Note: the PDK is modified. The flow below ran on ASAP7 with modified .lib files, in which the cells' delays, pin capacitances and power were randomly rescaled. The results are therefore not those of the original ASAP7. The other PDK files (.lef, .gds, wire RC) are unchanged.

$ cat config.mk
export PLATFORM = asap7
export DESIGN_NAME = alu_result_fifo
export DESIGN_NICKNAME = d
export VERILOG_FILES = /design/src/rtl/alu_result_fifo.sv
export SDC_FILE = /design/constraint.sdc
export NUM_CORES = 1
export LEC_CHECK = 0
export BC_NLDM_LIB_FILES = /design/modified/asap7sc7p5t_AO_RVT_FF_nldm_211120.lib /design/modified/asap7sc7p5t_INVBUF_RVT_FF_nldm_220122.lib /design/modified/asap7sc7p5t_OA_RVT_FF_nldm_211120.lib /design/modified/asap7sc7p5t_SIMPLE_RVT_FF_nldm_211120.lib /design/modified/asap7sc7p5t_SEQ_RVT_FF_nldm_220123.lib
export BUFFER_PORTS_ARGS = -buffer_cell BUFx4_ASAP7_75t_R
export CAP_MARGIN = 20
export CORE_ASPECT_RATIO = 1.75
export CORE_MARGIN = 2.5
export CORE_UTILIZATION = 52
export CORNER = BC
export DETAILED_ROUTE_END_ITERATION = 12
export PLACE_DENSITY = 0.78
export SETUP_SLACK_MARGIN = 15.0
export SLEW_MARGIN = 15
export SYNTH_ARGS = -nofsm -noshare
export SYNTH_HDL_FRONTEND = slang
export SYNTH_SLANG_ARGS = --single-unit
$ cat constraint.sdc
# times in ps, capacitances in fF
create_clock -name clk -period 240 [get_ports clk]
set_input_delay 12 -clock clk [delete_from_list [all_inputs] [get_ports clk]]
set_output_delay 12 -clock clk [all_outputs]
set_load 1 [all_outputs]
$ cat src/rtl/alu_result_fifo.sv
// Result buffer behind the 4-bit ALU: a show-ahead FIFO with valid/ready on both sides,
// sticky sign/zero/carry summaries of accepted words, and a saturating drop counter.
module alu_result_fifo #(
   parameter int DEPTH  = 4,
   parameter int DATA_W = 7,
   parameter int CNT_W  = 8
) (
   input  logic                       clk,
   input  logic                       rst_n,
   input  logic                       in_valid,
   input  logic [DATA_W-1:0]          in_data,
   output logic                       in_ready,
   output logic                       out_valid,
   output logic [DATA_W-1:0]          out_data,
   input  logic                       out_ready,
   input  logic                       clear,
   output logic [$clog2(DEPTH):0]     level,
   output logic                       carry_seen,
   output logic                       zero_seen,
   output logic                       sign_seen,
   output logic [CNT_W-1:0]           drop_cnt
);

   localparam int PTR_W = $clog2(DEPTH);
   localparam int LVL_W = PTR_W + 1;

   logic [DATA_W-1:0] mem [DEPTH];
   logic [PTR_W-1:0]  wr_ptr;
   logic [PTR_W-1:0]  rd_ptr;
   logic              push;
   logic              pop;
   logic              drop;

   // Readiness comes only from registered level, so a full FIFO never passes a word straight through.
   assign in_ready  = (level != LVL_W'(DEPTH));
   assign out_valid = (level != '0);
   assign out_data  = mem[rd_ptr];

   assign push = in_valid & in_ready;
   assign pop  = out_valid & out_ready;
   assign drop = in_valid & ~in_ready;

   always_ff @(posedge clk) begin
      if (push) begin
         mem[wr_ptr] <= in_data;
      end
   end

   always_ff @(posedge clk or negedge rst_n) begin
      if (!rst_n) begin
         wr_ptr <= '0;
         rd_ptr <= '0;
         level  <= '0;
      end else begin
         if (push) begin
            wr_ptr <= wr_ptr + PTR_W'(1);
         end
         if (pop) begin
            rd_ptr <= rd_ptr + PTR_W'(1);
         end
         case ({push, pop})
            2'b10:   level <= level + LVL_W'(1);
            2'b01:   level <= level - LVL_W'(1);
            default: level <= level;
         endcase
      end
   end

   // Clear zeroes the summaries first; this cycle's accepted word or drop is then applied on top.
   always_ff @(posedge clk or negedge rst_n) begin
      if (!rst_n) begin
         carry_seen <= 1'b0;
         zero_seen  <= 1'b0;
         sign_seen  <= 1'b0;
         drop_cnt   <= '0;
      end else begin
         carry_seen <= (carry_seen & ~clear) | (push & in_data[4]);
         zero_seen  <= (zero_seen  & ~clear) | (push & in_data[5]);
         sign_seen  <= (sign_seen  & ~clear) | (push & in_data[6]);
         if (clear) begin
            drop_cnt <= drop ? CNT_W'(1) : '0;
         end else if (drop && (drop_cnt != {CNT_W{1'b1}})) begin
            drop_cnt <= drop_cnt + CNT_W'(1);
         end
      end
   end

endmodule

$ cat asap7_excerpts/config.mk
# Some lines of asap7/config.mk
# The design's config.mk overrides what is set with ?=.
export DONT_USE_CELLS          = *x1p*_ASAP7* *xp*_ASAP7*
export DONT_USE_CELLS          += SDF* ICG*
export IO_PLACER_H             ?= M4
export IO_PLACER_V             ?= M5
export PLACE_DENSITY ?= 0.60
export MIN_ROUTING_LAYER       ?= M2
export MIN_CLK_ROUTING_LAYER   ?= M4
export MAX_ROUTING_LAYER       ?= M7
$ cat asap7_excerpts/tech.lef
# Some lines of asap7/lef/asap7_tech_1x_201209.lef
LAYER M2
  TYPE ROUTING ;
  DIRECTION HORIZONTAL ;
  WIDTH 0.018 ;
  PITCH 0.045 0.036 ;
END M2
LAYER M3
  TYPE ROUTING ;
  DIRECTION VERTICAL ;
  PITCH 0.036 ;
  WIDTH 0.018 ;
END M3
LAYER M4
  TYPE ROUTING ;
  DIRECTION HORIZONTAL ;
  PITCH 0.048 ;
  WIDTH 0.024 ;
END M4
LAYER M5
  TYPE ROUTING ;
  DIRECTION VERTICAL ;
  PITCH 0.048 ;
  WIDTH 0.024 ;
END M5
LAYER M6
  TYPE ROUTING ;
  DIRECTION HORIZONTAL ;
  PITCH 0.064 ;
  WIDTH 0.032 ;
END M6
LAYER M7
  TYPE ROUTING ;
  DIRECTION VERTICAL ;
  PITCH 0.064 ;
  WIDTH 0.032 ;
  TYPE ROUTING ;
  DIRECTION VERTICAL ;
END M7
# Some lines of asap7/lef/asap7sc7p5t_28_R_1x_220121a.lef
SITE asap7sc7p5t
  CLASS CORE ;
  SIZE 0.054 BY 0.270 ;
END asap7sc7p5t
$ cat asap7_excerpts/setRC.tcl
# Some lines of asap7/setRC.tcl
# kohm/um and fF/um, for estimates until the routed wires are extracted.
set_layer_rc -layer M2 -resistance 4.62311E-02 -capacitance 1.84542E-01
set_layer_rc -layer M3 -resistance 3.63251E-02 -capacitance 1.53955E-01
set_layer_rc -layer M4 -resistance 2.03083E-02 -capacitance 1.89434E-01
set_layer_rc -layer M5 -resistance 1.93005E-02 -capacitance 1.71593E-01
set_layer_rc -layer M6 -resistance 1.18619E-02 -capacitance 1.76146E-01
set_layer_rc -layer M7 -resistance 1.25311E-02 -capacitance 1.47030E-01
set_wire_rc -signal -resistance 3.23151E-02 -capacitance 1.73323E-01
set_wire_rc -clock -resistance 5.13971E-02 -capacitance 1.44549E-01
$ cat asap7_excerpts/modified/cells.lib
/* Modified .lib (not the original ASAP7 values) */
/* Excerpt of the modified library that the flow read. It holds, for a selection of cell families,
   the type with the most instances after synthesis of the first run. Some cells of the worst setup
   path after layout of the first run are included. Some of that path's arcs have their delay table,
   with only the index points near the path's slews and loads. Of an arc's conditions, only those
   that set its delay on the path are kept. Further tables are examples, with their first few index
   points only. All files have the units and conditions of the first. Other cells, attributes and
   tables are omitted. */
/* /design/modified/asap7sc7p5t_AO_RVT_FF_nldm_211120.lib (modified) */
library (asap7sc7p5t_AO_RVT_FF_nldm_211120) {
  delay_model : table_lookup;
  capacitive_load_unit (1,ff);
  leakage_power_unit : "1pW";
  time_unit : "1ps";
  voltage_unit : "1V";
  input_threshold_pct_fall : 50;
  input_threshold_pct_rise : 50;
  nom_voltage : 0.77;
  output_threshold_pct_fall : 50;
  output_threshold_pct_rise : 50;
  slew_lower_threshold_pct_fall : 10;
  slew_lower_threshold_pct_rise : 10;
  slew_upper_threshold_pct_fall : 90;
  slew_upper_threshold_pct_rise : 90;
  lu_table_template (delay_template_7x7_x1) {
    variable_1 : input_net_transition;
    variable_2 : total_output_net_capacitance;
  }
  power_lut_template (power_template_7x7_x1) {
    variable_1 : input_transition_time;
    variable_2 : total_output_net_capacitance;
  }
  cell (AO21x1_ASAP7_75t_R) {
    area : 0.08748;
    leakage_power () {
      value : 150.908;
    }
    pin (Y) {
      direction : output;
      function : "(A1 * A2) + (B)";
      timing () {
        related_pin : "B";
        timing_sense : positive_unate;
        timing_type : combinational;
        when : "(!A1 * A2)";
        cell_fall (delay_template_7x7_x1) {
          index_1 ("10, 20");
          index_2 ("0.72, 1.44");
          values ( \
            "16.7447, 19.0168", \
            "18.9169, 21.2115" \
          );
        }
      }
      internal_power () {
        related_pin : "B";
        when : "(!A1 * !A2)";
        rise_power (power_template_7x7_x1) {
          index_1 ("5, 10, 20");
          index_2 ("0.72, 1.44");
          values ( \
            "0.115844, 0.121293", \
            "0.110281, 0.114766", \
            "0.107024, 0.111089" \
          );
        }
      }
    }
    pin (A1) {
      direction : input;
      capacitance : 0.564207;
    }
    pin (A2) {
      direction : input;
      capacitance : 0.577097;
    }
    pin (B) {
      direction : input;
      capacitance : 0.577361;
    }
  }
}
/* /design/modified/asap7sc7p5t_INVBUF_RVT_FF_nldm_220122.lib (modified) */
library (asap7sc7p5t_INVBUF_RVT_FF_nldm_211120) {
  lu_table_template (delay_template_7x7_x1) {
    variable_1 : input_net_transition;
    variable_2 : total_output_net_capacitance;
  }
  cell (BUFx12f_ASAP7_75t_R) {
    area : 0.26244;
    pin (Y) {
      direction : output;
      function : "A";
      timing () {
        related_pin : "A";
        timing_sense : positive_unate;
        timing_type : combinational;
        cell_rise (delay_template_7x7_x1) {
          index_1 ("40, 80, 160");
          index_2 ("11.52, 23.04");
          values ( \
            "35.0197, 40.4647", \
            "42.4839, 48.005", \
            "51.8463, 57.685" \
          );
        }
      }
    }
    pin (A) {
      direction : input;
      capacitance : 2.15945;
    }
  }
  cell (BUFx2_ASAP7_75t_R) {
    area : 0.0729;
    leakage_power () {
      value : 137.426;
    }
    pin (Y) {
      direction : output;
      function : "A";
    }
    pin (A) {
      direction : input;
      capacitance : 0.478945;
    }
  }
  cell (INVx1_ASAP7_75t_R) {
    area : 0.04374;
    leakage_power () {
      value : 49.2505;
    }
    pin (Y) {
      direction : output;
      function : "!A";
      timing () {
        related_pin : "A";
        timing_sense : negative_unate;
        timing_type : combinational;
        cell_rise (delay_template_7x7_x1) {
          index_1 ("5, 10");
          index_2 ("0.72, 1.44, 2.88");
          values ( \
            "9.93576, 13.7137, 21.1115", \
            "12.7632, 16.9308, 24.2952" \
          );
        }
      }
    }
    pin (A) {
      direction : input;
      capacitance : 0.779436;
    }
  }
}
/* /design/modified/asap7sc7p5t_OA_RVT_FF_nldm_211120.lib (modified) */
library (asap7sc7p5t_OA_RVT_FF_nldm_211120) {
  lu_table_template (delay_template_7x7_x1) {
    variable_1 : input_net_transition;
    variable_2 : total_output_net_capacitance;
  }
  cell (OA211x2_ASAP7_75t_R) {
    area : 0.11664;
    leakage_power () {
      value : 141.732;
    }
    pin (Y) {
      direction : output;
      function : "(A1 * B * C) + (A2 * B * C)";
      timing () {
        related_pin : "B";
        timing_sense : positive_unate;
        timing_type : combinational;
        when : "(A1 * A2 * C)";
        cell_fall (delay_template_7x7_x1) {
          index_1 ("10, 20");
          index_2 ("1.44, 2.88");
          values ( \
            "52.1366, 57.6578", \
            "58.1418, 63.6708" \
          );
        }
      }
    }
    pin (A1) {
      direction : input;
      capacitance : 0.562813;
    }
    pin (A2) {
      direction : input;
      capacitance : 0.593236;
    }
    pin (B) {
      direction : input;
      capacitance : 0.454498;
    }
    pin (C) {
      direction : input;
      capacitance : 0.465151;
    }
  }
}
/* /design/modified/asap7sc7p5t_SIMPLE_RVT_FF_nldm_211120.lib (modified) */
library (asap7sc7p5t_SIMPLE_RVT_FF_nldm_250407) {
  lu_table_template (delay_template_7x7) {
    variable_1 : input_net_transition;
    variable_2 : total_output_net_capacitance;
  }
  power_lut_template (power_template_7x7) {
    variable_1 : input_transition_time;
    variable_2 : total_output_net_capacitance;
  }
  cell (AND3x1_ASAP7_75t_R) {
    area : 0.08748;
    cell_leakage_power : 134.768;
    leakage_power () {
      value : 134.768;
    }
    pin (Y) {
      direction : output;
      function : "(A * B * C)";
      timing () {
        related_pin : "A";
        timing_sense : positive_unate;
        timing_type : combinational;
        cell_rise (delay_template_7x7) {
          index_1 ("5, 10, 20");
          index_2 ("0.72, 1.44");
          values ( \
            "28.7016, 33.3663", \
            "30.9897, 35.6285", \
            "35.5254, 40.1885" \
          );
        }
      }
    }
    pin (A) {
      direction : input;
      capacitance : 0.535724;
    }
    pin (B) {
      direction : input;
      capacitance : 0.502207;
    }
    pin (C) {
      direction : input;
      capacitance : 0.529242;
    }
  }
  cell (NAND2x1_ASAP7_75t_R) {
    area : 0.08748;
    cell_leakage_power : 117.567;
    leakage_power () {
      value : 117.567;
    }
    pin (Y) {
      direction : output;
      function : "(!A) + (!B)";
      timing () {
        related_pin : "A";
        timing_sense : negative_unate;
        timing_type : combinational;
        cell_fall (delay_template_7x7) {
          index_1 ("10, 20, 40, 80");
          index_2 ("0.72, 1.44");
          values ( \
            "7.7668, 9.74846", \
            "9.08129, 11.3672", \
            "10.6436, 13.5556", \
            "11.8441, 15.7869" \
          );
        }
      }
      internal_power () {
        related_pin : "B";
        rise_power (power_template_7x7) {
          index_1 ("5, 10");
          index_2 ("0.72, 1.44");
          values ( \
            "0.207194, 0.22653", \
            "0.188973, 0.205749" \
          );
        }
      }
    }
    pin (A) {
      direction : input;
      capacitance : 0.927923;
    }
    pin (B) {
      direction : input;
      capacitance : 0.929273;
    }
  }
  cell (NOR2x1_ASAP7_75t_R) {
    area : 0.08748;
    cell_leakage_power : 51.8364;
    leakage_power () {
      value : 51.8364;
    }
    pin (Y) {
      direction : output;
      function : "(!A * !B)";
      timing () {
        related_pin : "A";
        timing_sense : negative_unate;
        timing_type : combinational;
        cell_rise (delay_template_7x7) {
          index_1 ("5, 10");
          index_2 ("0.72, 1.44, 2.88");
          values ( \
            "8.3746, 10.7062, 15.2666", \
            "9.87886, 12.2849, 16.8681" \
          );
        }
      }
    }
    pin (A) {
      direction : input;
      capacitance : 0.947813;
    }
    pin (B) {
      direction : input;
      capacitance : 0.960645;
    }
  }
  cell (OR3x1_ASAP7_75t_R) {
    area : 0.08748;
    cell_leakage_power : 109.938;
    leakage_power () {
      value : 109.938;
    }
    pin (Y) {
      direction : output;
      function : "(A) + (B) + (C)";
      timing () {
        related_pin : "A";
        timing_sense : positive_unate;
        timing_type : combinational;
        cell_rise (delay_template_7x7) {
          index_1 ("5, 10, 20");
          index_2 ("0.72, 1.44, 2.88");
          values ( \
            "14.3792, 17.3752, 22.9908", \
            "16.4048, 19.4046, 25.0309", \
            "19.1716, 22.2146, 27.918" \
          );
        }
      }
    }
    pin (A) {
      direction : input;
      capacitance : 0.647158;
    }
    pin (B) {
      direction : input;
      capacitance : 0.607055;
    }
    pin (C) {
      direction : input;
      capacitance : 0.639805;
    }
  }
  cell (TIEHIx1_ASAP7_75t_R) {
    area : 0.04374;
    cell_leakage_power : 1.54807;
    leakage_power () {
      value : 1.54807;
    }
    pin (H) {
      direction : output;
      function : "1";
    }
  }
  cell (XNOR2x2_ASAP7_75t_R) {
    area : 0.16038;
    cell_leakage_power : 219.198;
    leakage_power () {
      value : 219.198;
    }
    pin (Y) {
      direction : output;
      function : "(A * B) + (!A * !B)";
      timing () {
        related_pin : "A";
        timing_sense : non_unate;
        timing_type : combinational;
        cell_rise (delay_template_7x7) {
          index_1 ("5, 10, 20");
          index_2 ("1.44, 2.88");
          values ( \
            "24.2603, 26.9132", \
            "25.6121, 28.2713", \
            "27.9781, 30.6339" \
          );
        }
      }
    }
    pin (A) {
      direction : input;
      capacitance : 1.24458;
    }
    pin (B) {
      direction : input;
      capacitance : 1.16649;
    }
  }
}
/* /design/modified/asap7sc7p5t_SEQ_RVT_FF_nldm_220123.lib (modified) */
library (asap7sc7p5t_SEQ_RVT_FF_nldm_220123) {
  lu_table_template (delay_template_7x7) {
    variable_1 : input_net_transition;
    variable_2 : total_output_net_capacitance;
  }
  power_lut_template (passive_power_template_7x1) {
    variable_1 : input_transition_time;
  }
  cell (DFFASRHQNx1_ASAP7_75t_R) {
    area : 0.37908;
    pin (QN) {
      direction : output;
      function : "IQN";
      timing () {
        related_pin : "CLK";
        timing_sense : non_unate;
        timing_type : rising_edge;
        cell_rise (delay_template_7x7) {
          index_1 ("20, 40, 80");
          index_2 ("2.88, 5.76, 11.52");
          values ( \
            "62.1656, 74.0707, 94.3581", \
            "66.9974, 78.9017, 99.1808", \
            "73.3276, 85.2246, 105.515" \
          );
        }
      }
    }
    pin (CLK) {
      direction : input;
      capacitance : 0.477994;
    }
    pin (D) {
      direction : input;
      capacitance : 0.592258;
    }
    pin (RESETN) {
      direction : input;
      capacitance : 0.762764;
    }
    pin (SETN) {
      direction : input;
      capacitance : 1.10624;
    }
    ff (IQN,IQNN) {
      clear : "!SETN";
      clocked_on : "CLK";
      next_state : "!D";
      preset : "!RESETN";
    }
  }
  cell (DFFHQNx1_ASAP7_75t_R) {
    area : 0.2916;
    leakage_power () {
      value : 283.312;
    }
    pin (QN) {
      direction : output;
      function : "IQN";
    }
    pin (CLK) {
      direction : input;
      capacitance : 0.495909;
      internal_power () {
        when : "(!D * !QN)";
        fall_power (passive_power_template_7x1) {
          index_1 ("5, 10");
          values ( \
            "0.554753, 0.550275" \
          );
        }
      }
    }
    pin (D) {
      direction : input;
      capacitance : 0.590282;
    }
    ff (IQN,IQNN) {
      clocked_on : "CLK";
      next_state : "!D";
    }
  }
}
(results with the modified .lib)
# [After elaboration in Yosys (flattened, before gate mapping)]
# Memories as Yosys holds them, arrays and structs flattened.
# Cells that the tools add are included.
[totals] ram_bits=28 ff_bits=18 mem_count=1 out_inout_bits=23 elab_cells=41 inputBits=12
[op_classes] add_sub_neg=5 muxes=6 n_bitwise=14 eq_ne=4 reduce_logical=4
[mem_list] name="mem" words=4 width=7 rd=1 rd_clocked_by_memory_dff=0 write_ports=1 line_no="27" source="logic [DATA_W-1:0] mem [DEPTH];"
[ops] cell="$mux W8" n=2
[ops] cell="$and A1 B1 Y1" n=9
[ops] cell="$add A8 B1 Y8 const B" n=1
[ops] cell="$ne A8 B8 Y1 const B" n=1
[ops] cell="$pmux W3 S2" n=1
[ops] cell="$add A2 B1 Y2 const B" n=2
[ops] cell="$reduce_bool A2 Y1" n=2
[ops] cell="$add A3 B1 Y3 const B" n=1
[ops] cell="$mux W1" n=3
[ops] cell="$ne A3 B3 Y1 const B" n=1
[ops] cell="$or A1 B1 Y1" n=3
[ops] cell="$reduce_bool A3 Y1" n=1
[ops] cell="$sub A3 B1 Y3 const B" n=1
[ops] cell="$eq A2 B1 Y1 const B" n=1
[ops] cell="$eq A2 B2 Y1 const B" n=1
[ops] cell="$not A1 Y1" n=2
[ops] cell="$logic_and A1 B1 Y1" n=1

# [Longest topological paths before layout]
# Gate-level depths: netlist of the first run.
[depth] word_depth=6 mapped_depth=6 ltp_nobuf=4

# [Least setup slack after synthesis of the first run]
# Ideal clock, no wire load.
[synth_timing] path_type="reg-to-reg" start="reg drop_cnt[0]" end="reg drop_cnt[6]" slack_ps=-28.5 setup_time_ps=19.0 t_required_ps=221.0 period_less_slack_ps=268.5 t_arrival_ps=249.5 path_stages_with_launch=5 n_path_buf=0 path_cell_list="DFFASRHQNx1 OR5x1 OR5x2 OAI21x1 AND3x2"
[synth_between] elab_chain_len=3 word_cells_on_any_way=6 cone_classes="add/sub: 1; eq/ne: 1; mux: 2; reduce/logical: 2"
[synth_lines] element="start: declaration" line_no="21" source="output logic [CNT_W-1:0] drop_cnt"
[synth_lines] element="start signal: assignment" line_no="81" source="drop_cnt <= drop ? CNT_W'(1) : '0;"
[synth_lines] element="start signal: assignment" line_no="83" source="drop_cnt <= drop_cnt + CNT_W'(1);"
[synth_lines] element="$add A8 B1 Y8 / $ne A8 B8 Y1 (equally long branches)" line_no="83, 82"
[synth_lines] element="$mux W8 / $logic_and A1 B1 Y1 (equally long branches)" line_no="82" source="end else if (drop && (drop_cnt != {CNT_W{1'b1}})) begin"
[synth_lines] element="$mux W8 / $reduce_bool A2 Y1 (equally long branches)"
# Several ways; a longest one is shown, not always the timed one. The select of a mux whose other input is x is not followed.
# A chain may end at the register's enable or synchronous reset.

# [Worst setup path after layout of the first run]
[layout_timing] start="reg rd_ptr[1]" end="out out_data[5]"
[layout_between] elab_chain_len=1
[layout_lines] element="start: declaration" line_no="29" source="logic [PTR_W-1:0] rd_ptr;"
[layout_lines] element="start signal: assignment" line_no="59" source="rd_ptr <= rd_ptr + PTR_W'(1);"
[layout_lines] element="$mem_v2 Z4 W7"
[layout_lines] element="end: declaration" line_no="14" source="output logic [DATA_W-1:0] out_data,"
# No other way between the ends.

# [Use of the excerpt's cells after synthesis of the first run]
[synth_cell_usage] lib_cell="INVx1" n=40 total_area_um2=1.750
[synth_cell_usage] lib_cell="AO21x1" n=36 total_area_um2=3.149
[synth_cell_usage] lib_cell="DFFHQNx1" n=28 total_area_um2=8.165
[synth_cell_usage] lib_cell="NAND2x1" n=23 total_area_um2=2.012
[synth_cell_usage] lib_cell="NOR2x1" n=19 total_area_um2=1.662
[synth_cell_usage] lib_cell="DFFASRHQNx1" n=18 total_area_um2=6.823
[synth_cell_usage] lib_cell="AND3x1" n=17 total_area_um2=1.487
[synth_cell_usage] lib_cell="OA211x2" n=13 total_area_um2=1.516
[synth_cell_usage] lib_cell="BUFx2" n=10 total_area_um2=0.729
[synth_cell_usage] lib_cell="XNOR2x2" n=5 total_area_um2=0.802
[synth_cell_usage] lib_cell="OR3x1" n=4 total_area_um2=0.350
[synth_cell_usage] lib_cell="TIEHIx1" n=1 total_area_um2=0.044
[synth_cell_usage] lib_cell="types not in the excerpt (20)" n=43 total_area_um2=4.811
[synth_cell_usage] lib_cell="total" n=257 total_area_um2=33.301

# [Slew, load and delay along the final worst setup path of the first run]
# With extracted wires. A load is pins plus wire; the timer also models wire resistance, so a delay can differ from the table's value at that load.
[layout_path_start] path_type="reg-to-output" launch_clock_arrival_ps=68.6
[layout_arcs] lib_cell="DFFASRHQNx1" pins="CLK -> QN" edge_in_out="rise -> rise" wire_delay_in_ps=0.0 in_slew_ps=46.2 output_load_fF=3.67 arc_delay_ps=71.1
[layout_arcs] lib_cell="BUFx12f" pins="A -> Y" edge_in_out="rise -> rise" wire_delay_in_ps=0.3 in_slew_ps=40.1 output_load_fF=13.83 arc_delay_ps=34.4
[layout_arcs] lib_cell="NAND2x1" pins="A -> Y" edge_in_out="rise -> fall" wire_delay_in_ps=5.4 in_slew_ps=27.4 output_load_fF=0.59 arc_delay_ps=9.2
[layout_arcs] lib_cell="OA211x2" pins="B -> Y" edge_in_out="fall -> fall" wire_delay_in_ps=0.0 in_slew_ps=11.6 output_load_fF=0.63 arc_delay_ps=50.0
[layout_arcs] lib_cell="AO21x1" pins="B -> Y" edge_in_out="fall -> fall" wire_delay_in_ps=0.0 in_slew_ps=17.5 output_load_fF=1.23 arc_delay_ps=19.9
[layout_arcs] lib_cell="BUFx6f" pins="A -> Y" edge_in_out="fall -> fall" wire_delay_in_ps=0.1 in_slew_ps=10.3 output_load_fF=1.39 arc_delay_ps=20.9
[layout_path_end] t_arrival_ps=280.3 t_required_ps=228.0 slack_ps=-52.3

(results with the modified .lib)
==> reports/metrics.csv, run 1 <==
stage,metric,value,unit
status,status,"finished, violations left",
status,violated checks,negative setup slack,
finish,ratio of cells with drive above 1 in the final layout,48.7,%
setup_path,WS Path Type,flip-flop to output port,
finish,Layout Utilization,80.5,%
place,port buffer count,34,
setup_path,CP required,228,ps
place,post-detail-place hpwl,532,um
power_and_ir_drop,maximum VDD drop,7.09,mV
finish,Final nets,395,
sta,unrepaired setup endpoints after global routing,true,
min_path,min-delay worst type,input port to flip-flop,
finish,P&R area growth vs syn,48.7,%
sta,Fin. Hold Viols,0,
routing,final wirelength,886,um
power_and_ir_drop,Final Power,0.00150,W
setup_path,startpoint types,flip-flop,
sta,relative slew slack,70.7,%
clock_tree,clk root buf,BUFx2,
clock_tree,CTS tree,done,
yosys,"flops & latches, synth",46,
sta,Final setup viols,42,
clock_tree,clock transition at the registers of the reported paths,51,ps
grt,largest net degree at the start of global routing,30,
die,Ports,35,
clock_tree,clk buf depth,2,
routing,Antenna Nets Post-Route,0,
yosys,Yosys Warn Count,1,
sta,final worst slack,-52.3,ps
setup_path,critical path arrival,280,ps
yosys,mapped cell area,33.3,um^2
finish,Finished Layout Cells,460,
die,row count,38,
routing,DR top layer,M5,
yosys,mean post-synth cell area,0.130,um^2
place,RD Place Congestion,0.533,
power_and_ir_drop,P_leak,55.7,nW
yosys,"Seq/Total Area, Yosys",45.0,%
sta,Final Max Slew Viols,0,
place,Inst Count DP,397,
sta,worst-margin pin slew,93.8,ps
routing,vias per cell,6.16,
clock_tree,H-Tree Depth,2,
routing,M2 WL,253,um
finish,Layout Cell Area excl Fill,49.5,um^2
clock_tree,CTS Buf Count,5,
routing,M4 wire len,86,um
grt,global-route wire length before repair,1260,um
yosys,post-synth cell types,32,
grt,gr usage total,5.65,%
clock_tree,worst-skew pair later-pin latency,72,ps
routing,WL/cell,1.93,um
clock_tree,clock sinks,46,
die,die width,11.0,um
grt,total gr overflow,0,
sta,fmax,3420,MHz
sta,crit path time final,292,ps
routing,DR vias,2835,
power_and_ir_drop,Power Dens Cells,30400,nW/um^2
routing,initial drt markers,54,
sta,Final period util,122,%
place,Setup WS pre-CTS,-15.2,ps
routing,M3 wire len,514,um
finish,ANT cells,0,
job,Max Cap Viol,0,
sta,clock skew,8.06,ps
die,Starting Density,54.1,%
grt,number of global-route vias before repair,2617,
yosys,Cells after Synth,257,
routing,# DRC,0,
die,core area,61.5,um^2
setup_path,Crit. End Element,output port,
place,post-place instance area,41.3,um^2
die,die span in y,15.6,um
setup_path,crit-path max FO,15,
finish,fill count,267,
die,Die ar.,172,um^2
routing,drt pass-1 iters,3,
[power breakdown]
group | switching, W | leakage, nW | internal [W]
clock | 0.0000927 | 0.535 | 0.0000413
sequential | 0.0000821 | 11.8 | 0.000352
combinational | 0.000384 | 43.3 | 0.000552
total | 0.000558 | 55.7 | 0.000946
[metal layers]
metal  global-route usage [%]  vias to the layer above
M7                          0                        -
M6                          0                        0
M3                       13.6                      183
M4                       2.46                       32
M1                          -                     1090
M5                       1.86                        0
M2                       9.16                     1530
[flip-flops by register name, indices dropped and copies added (netlist names)]
register,cells
wr_ptr,2
carry_seen,1
rd_ptr,2
level,3
mem,28
drop_cnt,8
sign_seen,1
zero_seen,1
[final cells by class]
class	instances	area, um^2	area share (%)
Inverter	41	2.13	4.30
Timing Repair Buffer	113	12.2	24.7
Tap cell	76	2.22	4.48
Multi-Input combinational cell	158	16.6	33.5
Tie cell	18	0.787	1.59
Sequential cell	46	15.0	30.3
Clock buffer	6	0.437	0.883
Clock inverter	2	0.131	0.265
[per-stage QoR]
| stage | hold WS [ps] | setup TNS, ps |
|---|---|---|
| 2_1_floorplan | -8.79 | -66.1 |
| 3_3_place_gp | 27.6 | -15.6 |
| 3_5_place_dp | 27.2 | -26.1 |
| 6_report | 4.56 | -730 |
| 5_1_grt | 0.353 | -1041 |
| 4_1_cts | 2.74 | -981 |
[synth_stat cells]
library cell   n  area (um^2)
AND2x2         5        0.437
AND3x1        17         1.49
AND3x2         1        0.102
AND3x4         1        0.204
AND4x1         2        0.204
AO21x1        36         3.15
AO221x1        1        0.146
AO32x1         3        0.350
AOI211x1       1        0.175
AOI21x1        4        0.467
BUFx2         10        0.729
BUFx3          2        0.175
BUFx6f         1        0.146
DFFASRHQNx1   18         6.82
DFFHQNx1      28         8.16
INVx1         40         1.75
INVx2          1       0.0583
NAND2x1       23         2.01
NOR2x1        19         1.66
NOR3x1         1        0.160
OA211x2       13         1.52
OA21x2        11         1.12
OA222x2        1        0.175
OAI21x1        2        0.233
OR2x2          1       0.0875
OR2x4          1        0.117
OR3x1          4        0.350
OR4x1          2        0.204
OR5x1          1        0.117
OR5x2          1        0.131
TIEHIx1        1       0.0437
XNOR2x2        5        0.802
[placed cells by master (no fill, tap or decap), types with 3 or more instances in the layout]
cell and instances:
NOR2x2 4, NOR2x1 15, BUFx4 14, AND3x1 17, INVx2 6, TIEHIx1 18
INVx1 29, BUFx4f 5, BUFx6f 37, OA211x2 15, AOI21x1 4, AO21x1 36
AND2x4 3, XNOR2x2 5, AO32x1 3, DFFHQNx1 28, INVx3 5, OA21x2 11
DFFASRHQNx1 18, NAND2x2 8, OR3x1 4, BUFx3 34, BUFx2 28, NAND2x1 15
[critical path: stages, from the launching register on]
cell and delay [ps]:
DFFASRHQNx1 71, BUFx12f 34, NAND2x1 9, OA211x2 50, AO21x1 20, BUFx6f 21
[timing repair]
action | in CTS | in global routing
setup buffers | 21 | 12
hold endpoints to repair | 51 | 0
gates cloned | 3 | 1
endpoints found under the setup margin | 58 | 62
pin swaps | 34 | 27
hold buffers | 22 | 0
resized for setup | 65 | 37
[cells by family (layout without fill, tap and decap cells)]
group / after synthesis / count (layout) / synth area share, %
AND/OR/NAND/NOR: 79 / 79 / 21.8
AO/OA/AOI/OAI: 72 / 74 / 22.0
XOR/XNOR: 5 / 5 / 2.41
buffers and inverters: 54 / 162 / 8.58
flip-flops: 46 / 46 / 45.0
other: 1 / 18 / 0.131
[final timing paths]
kind | startpoint | end | slack [ps] | cells past startpoint
max | rd_ptr[1]$_DFFE_PN0P_ | out_data[5] | -52 | 5
min | in_data[3] | mem[2][3]$_DFFE_PP_ | 5 | 4
max reg2reg | drop_cnt[2]$_DFFE_PN0P_ | drop_cnt[6]$_DFFE_PN0P_ | -37 | 4
min reg2reg | mem[1][1]$_DFFE_PP_ | mem[1][1]$_DFFE_PP_ | 46 | 1
max in group asynchronous | rst_n | rd_ptr[1]$_DFFE_PN0P_ | 195 | 4
min in group asynchronous | rst_n | drop_cnt[3]$_DFFE_PN0P_ | 16 | 4
Note: power is estimated with default switching activity, not from simulation.
==> run 2, diff against run 1 <==
==> constraint.sdc (replaced) <==
# times in ps, capacitances in fF
create_clock -name clk -period 250 [get_ports clk]
set_input_delay 12.5 -clock clk [delete_from_list [all_inputs] [get_ports clk]]
set_output_delay 12.5 -clock clk [all_outputs]
set_load 1 [all_outputs]
(results with the modified .lib)
==> run 2 against run 1 <==
Effect of this change: the run still ends with negative setup slack unresolved; clock skew is 1.4 ps lower; via count decreased by 3.5%; non-clock buffer count is 10 lower; largest cell class unchanged; worst hold slack worse by 0.70 ps; highest routed layer unchanged; count of clock-buffer cells in the layout rose by 2; clock power up 35%.
==> reports/metrics.csv, run 2 (synthesis results as in run 1) <==
stage,metric,value,unit
finish,leading registers by flop count,"mem (28), drop_cnt (8), level (3)",
die,Die ar.,172,um^2
grt,largest net degree at the start of global routing,30,
status,status,"finished, violations left",
grt,total gr overflow,0,
grt,number of global-route vias before repair,2518,
finish,Largest Register,mem,
finish,area of the multi-input gates,16.3,um^2
sta,worst-margin pin slew,93.5,ps
finish,ratio of cells with drive above 1 in the final layout,44.4,%
clock_tree,clock sinks,46,
clock_tree,CTS tree,done,
routing,final wirelength,792,um
setup_path,WS Path Type,flip-flop to output port,
sta,Fin. Hold Viols,0,
sta,crit path time final,299,ps
sta,final worst slack,-49.3,ps
setup_path,CP required,238,ps
place,post-detail-place hpwl,530,um
routing,Antenna Nets Post-Route,0,
routing,initial drt markers,94,
status,violated checks,negative setup slack,
clock_tree,clk root buf,BUFx2,
die,row count,38,
routing,DR vias,2737,
sta,fmax,3340,MHz
clock_tree,CTS Buf Count,5,
sta,Final Max Slew Viols,0,
place,Inst Count DP,393,
sta,unrepaired setup endpoints after global routing,true,
clock_tree,worst-skew pair later-pin latency,69,ps
die,die width,11.0,um
grt,global-route wire length before repair,1220,um
sta,clock skew,6.63,ps
min_path,min-delay worst type,input port to flip-flop,
grt,gr usage total,5.43,%
finish,Largest register FFs,28,
finish,Layout Utilization,78.0,%
setup_path,startpoint types,flip-flop,
finish,fill count,294,
clock_tree,clk buf depth,2,
finish,Finished Layout Cells,450,
power_and_ir_drop,Power Dens Cells,30300,nW/um^2
sta,Final period util,120,%
finish,"commonest cells after routing, fill and taps aside","INVx1 (36), AO21x1 (36), BUFx2 (29)",
sta,Final setup viols,37,
place,post-place instance area,40.9,um^2
finish,ANT cells,0,
die,Ports,35,
place,RD Place Congestion,0.547,
finish,Final nets,385,
setup_path,Crit. End Element,output port,
place,Setup WS pre-CTS,3.16,ps
sta,relative slew slack,70.8,%
power_and_ir_drop,P_leak,51.7,nW
finish,P&R area growth vs syn,44.1,%
die,Starting Density,54.1,%
routing,drt pass-1 iters,3,
routing,vias per cell,6.08,
routing,# DRC,0,
job,Max Cap Viol,0,
die,die span in y,15.6,um
setup_path,crit-path max FO,29,
finish,register area,15.0,um^2
clock_tree,H-Tree Depth,2,
power_and_ir_drop,Final Power,0.00145,W
power_and_ir_drop,maximum VDD drop,6.82,mV
finish,Layout Cell Area excl Fill,48.0,um^2
setup_path,critical path arrival,287,ps
clock_tree,clock transition at the registers of the reported paths,51,ps
routing,WL/cell,1.76,um
place,port buffer count,34,
die,core area,61.5,um^2
-- run 2: metrics by stage --
| step | setup TNS, ps | hold WS (ps) |
|---|---|---|
| 2_1_floorplan | -23.7 | -8.29 |
| 3_3_place_gp | 0 | 28.4 |
| 3_5_place_dp | 0 | 27.6 |
| 4_1_cts | -432 | 3.65 |
| 5_1_grt | -744 | 1.09 |
| 6_report | -529 | 3.86 |
-- run 2: final timing paths --
check	cells past startpoint	slack (ps)	from	end
hold reg to reg	1	46	mem[2][1]$_DFFE_PP_	mem[2][1]$_DFFE_PP_
hold / removal	4	4	clear	drop_cnt[7]$_DFFE_PN0P_
min in group asynchronous	4	19	rst_n	level[2]$_DFFE_PN0P_
setup / recovery	5	-49	rd_ptr[1]$_DFFE_PN0P_	out_data[3]
max in group asynchronous	4	201	rst_n	drop_cnt[4]$_DFFE_PN0P_
setup reg to reg	5	-22	level[2]$_DFFE_PN0P_	drop_cnt[6]$_DFFE_PN0P_
-- run 2: final cells by class --
class                   instances  area share, %
repair buffers                103           22.6
multi-input cells             158           33.9
well taps                      76           4.62
clock buffers                   8           1.88
flip-flops and latches         46           31.2
tie cells                      18           1.64
inverters                      41           4.07
-- run 2: metal layers --
| metal | vias up | global-route usage (%) | routed length (um) |
|---|---|---|---|
| M1 | 1070 | - | - |
| M3 | 179 | 12.4 | 437 |
| M4 | 27 | 2.32 | 89 |
| M6 | 0 | 0 | 0 |
| M2 | 1461 | 9.93 | 241 |
| M7 | - | 0 | 0 |
| M5 | 0 | 1.49 | 24 |
-- run 2: report_power, final --
group / internal [W] / total (W) / switching, W
Combinational: 0.000504 / 0.000859 / 0.000355
Sequential: 0.000338 / 0.000413 / 0.0000747
Clock: 0.0000933 / 0.000181 / 0.0000875
Total: 0.000935 / 0.00145 / 0.000517
-- run 2: repair_timing --
| action | 4_1_cts | 5_1_grt |
|---|---|---|
| setup buffers | 14 | 9 |
| gates cloned | 2 | 0 |
| resized for setup | 44 | 21 |
| pin swaps | 29 | 14 |
| endpoints found under the setup margin | 48 | 56 |
| hold buffers | 24 | 0 |
| hold endpoints to repair | 50 | 0 |
-- run 2: critical path, cell delays in order, from the launching register on --
cell and delay (ps):
DFFASRHQNx1 65, BUFx12f 35, NAND2x1 10, OA211x2 50, AO21x1 18, BUFx4 30
==> run 3, diff against run 2 <==
--- a/config.mk
+++ b/config.mk
@@ -14,7 +14,7 @@
 export CORNER = BC
 export DETAILED_ROUTE_END_ITERATION = 12
 export PLACE_DENSITY = 0.78
-export SETUP_SLACK_MARGIN = 15.0
+export SETUP_SLACK_MARGIN = 20.0
 export SLEW_MARGIN = 15
 export SYNTH_ARGS = -nofsm -noshare
 export SYNTH_HDL_FRONTEND = slang
(results with the modified .lib)
==> run 3 against run 2 <==
Effect of this change: highest routed layer unchanged; via count grew 2.2%; setup slack gained 5.2 ps; critical path depth is the same; non-clock buffer count grew 11; the run still ends with negative setup slack unresolved; core utilization grew 2.3 points; register-to-register slack lost 2 ps; wire length grew 8.2%; first-iteration DRC count shrank 54%.
==> reports/metrics.csv, run 3 (synthesis results as in run 1) <==
stage,metric,value,unit
status,status,"finished, violations left",
status,violated checks,negative setup slack,
finish,Layout Cell Area excl Fill,49.4,um^2
power_and_ir_drop,proportion of power drawn by combinational gates,60.5,%
routing,WL/cell,1.86,um
grt,M3 GRT Util,13.7,%
power_and_ir_drop,Final Power,0.00151,W
setup_path,crit-path max cell delay,67,ps
finish,leading registers by flop count,"mem (28), drop_cnt (8), level (3)",
setup_path,CP required,238,ps
grt,global-route wire length before repair,1310,um
min_path,Hold Crit Start,in_data[3],
finish,fill count,256,
routing,drt pass-1 iters,3,
setup_path,Worst R2R Path Depth,5,
finish,P&R area growth vs syn,48.2,%
die,Die ar.,172,um^2
sta,crit path time final,294,ps
place,post-place instance area,41.1,um^2
min_path,Worst Hold End,mem[1][3]$_DFFE_PP_,
finish,Largest register FFs,28,
routing,initial drt markers,43,
grt,gr usage total,5.88,%
setup_path,R2R Path Start,level[2]$_DFFE_PN0P_,
routing,Antenna Nets Post-Route,0,
sta,worst-margin pin slew,97.3,ps
die,die width,11.0,um
setup_path,crit-path max FO,16,
setup_path,Crit Reg-Reg Endpoint,drop_cnt[6]$_DFFE_PN0P_,
setup_path,worst path cell trace,"BUFx6f, NAND2x1, OA211x2, AO21x1, BUFx6f",
place,Inst Count DP,395,
finish,Final nets,396,
power_and_ir_drop,Power Dens Cells,30500,nW/um^2
clock_tree,H-Tree Depth,2,
die,row count,38,
sta,unrepaired setup endpoints after global routing,true,
sta,Final setup viols,30,
routing,vias per cell,6.07,
setup_path,critical path arrival,282,ps
grt,grt peak-use layer,M3,
clock_tree,clock sinks,46,
min_path,hold path cells,4,
finish,"commonest cells after routing, fill and taps aside","AO21x1 (36), BUFx3 (35), BUFx6f (34)",
grt,total gr overflow,0,
place,port buffer count,34,
routing,final wirelength,857,um
min_path,min-delay worst type,input port to flip-flop,
setup_path,WS Path Type,flip-flop to output port,
setup_path,FF-to-FF setup slack,-25,ps
grt,number of global-route vias before repair,2663,
setup_path,CP max stage cell,DFFASRHQNx1,
sta,Fin. Hold Viols,0,
power_and_ir_drop,sequential power share,28.0,%
sta,relative slew slack,69.6,%
sta,final worst slack,-44.1,ps
die,Ports,35,
routing,# DRC,0,
power_and_ir_drop,Cell Int Power,0.000973,W
sta,Final period util,118,%
die,Starting Density,54.1,%
power_and_ir_drop,maximum VDD drop,6.74,mV
grt,M4 GRT Util,2.64,%
place,Setup WS pre-CTS,1.66,ps
clock_tree,clock transition at the registers of the reported paths,49,ps
power_and_ir_drop,P_leak,54.1,nW
place,post-detail-place hpwl,550,um
grt,GRT M2 Usage,10.3,%
finish,Largest Register,mem,
sta,setup_tns,-465,ps
clock_tree,clk root buf,BUFx2,
setup_path,CP most frequent cell,BUFx6f,
finish,ratio of cells with drive above 1 in the final layout,47.8,%
clock_tree,worst-skew pair later-pin latency,70,ps
job,Max Cap Viol,0,
clock_tree,CTS Buf Count,5,
setup_path,Crit. End Element,output port,
clock_tree,clk buf depth,2,
sta,fmax,3400,MHz
sta,clock skew,5.68,ps
finish,"most common cell after layout, fill and taps aside",AO21x1,
grt,largest net degree at the start of global routing,19,
place,RD Place Congestion,0.552,
power_and_ir_drop,sw power,0.000532,W
die,die span in y,15.6,um
sta,Final Max Slew Viols,0,
finish,Finished Layout Cells,461,
routing,DR vias,2796,
power_and_ir_drop,part of the power in the clock network,11.5,%
finish,ANT cells,0,
die,core area,61.5,um^2
clock_tree,CTS tree,done,
power_and_ir_drop,Net Sw Frac,35.4,%
setup_path,startpoint types,flip-flop,
-- run 3: cell types whose count changed in the layout (fill, tap and decap cells not counted), moves of 2 or more --
cell	change
BUFx3	+10
BUFx4	-7
BUFx6f	+7
INVx1	-6
INVx2	+5
BUFx4f	+2
-- run 3: timing repair --
action | CTS | global route
endpoints found under the hold margin | 51 | 0
gates cloned | 2 | 0
endpoints found under the setup margin | 52 | 62
gates resized for setup | 62 | 24
setup buffers | 22 | 12
pin swaps | 41 | 17
hold buffers | 24 | 0
-- run 3: area by class of cell --
| class | instances | area (um^2) | share of cell area [%] |
|---|---|---|---|
| inverters | 41 | 2.06 | 4.16 |
| well taps | 76 | 2.22 | 4.49 |
| tie cells | 18 | 0.787 | 1.59 |
| multi-input cells | 158 | 16.5 | 33.3 |
| flip-flops and latches | 46 | 15.0 | 30.4 |
| repair buffers | 114 | 12.0 | 24.3 |
| clock buffers | 8 | 0.875 | 1.77 |
-- run 3: routing by layer --
metal  vias to the layer above  wire, um  share of wire (%)
M6                           0         0                  0
M5                           0        24                2.8
M4                          26        85                9.9
M1                        1092         -                  -
M3                         162       491                 57
M7                           -         0                  0
M2                        1516       256                 30
-- run 3: stage by stage --
| stage | utilization, % | hold WS, ps |
|---|---|---|
| 6_report | 80.3 | 7.39 |
| 5_1_grt | 80.3 | 2.67 |
| 4_1_cts | 77.6 | 5.81 |
| 3_5_place_dp | 66.9 | 27.7 |
| 3_3_place_gp | 66.9 | 27.7 |
| 2_1_floorplan | - | -8.29 |
-- run 3: power by group through the flow --
| stage | registers, W | clock network [W] | logic, W |
|---|---|---|---|
| final | 0.000421 | 0.000173 | 0.000911 |
| after global routing | 0.000429 | 0.000181 | 0.000950 |
| after CTS | 0.000418 | 0.000173 | 0.000867 |
| after floorplan | 0.000416 | 0 | 0.000482 |
| after global placement | 0.000428 | 0 | 0.000667 |
| after detailed placement | 0.000430 | 0 | 0.000673 |
-- run 3: critical path: cells and delay by family, from the launching register on --
kind / cells / cell delay [ps]
flops: 1 / 67
simple gates: 1 / 9
buf+inv: 2 / 59
compound gates: 2 / 74
-- run 3: worst max-delay path by stage --
| stage | from | to | slack, ps | cells past startpoint |
|---|---|---|---|---|
| global placement | drop_cnt[3]$_DFFE_PN0P_ | drop_cnt[6]$_DFFE_PN0P_ | 6 | 4 |
| detailed placement | drop_cnt[1]$_DFFE_PN0P_ | drop_cnt[6]$_DFFE_PN0P_ | 2 | 4 |
| floorplan | drop_cnt[0]$_DFFE_PN0P_ | drop_cnt[6]$_DFFE_PN0P_ | -12 | 4 |
| finish | rd_ptr[1]$_DFFE_PN0P_ | out_data[5] | -44 | 5 |
| global route | rd_ptr[1]$_DFFE_PN0P_ | out_data[5] | -55 | 5 |
| CTS | rd_ptr[1]$_DFFE_PN0P_ | out_data[5] | -46 | 5 |
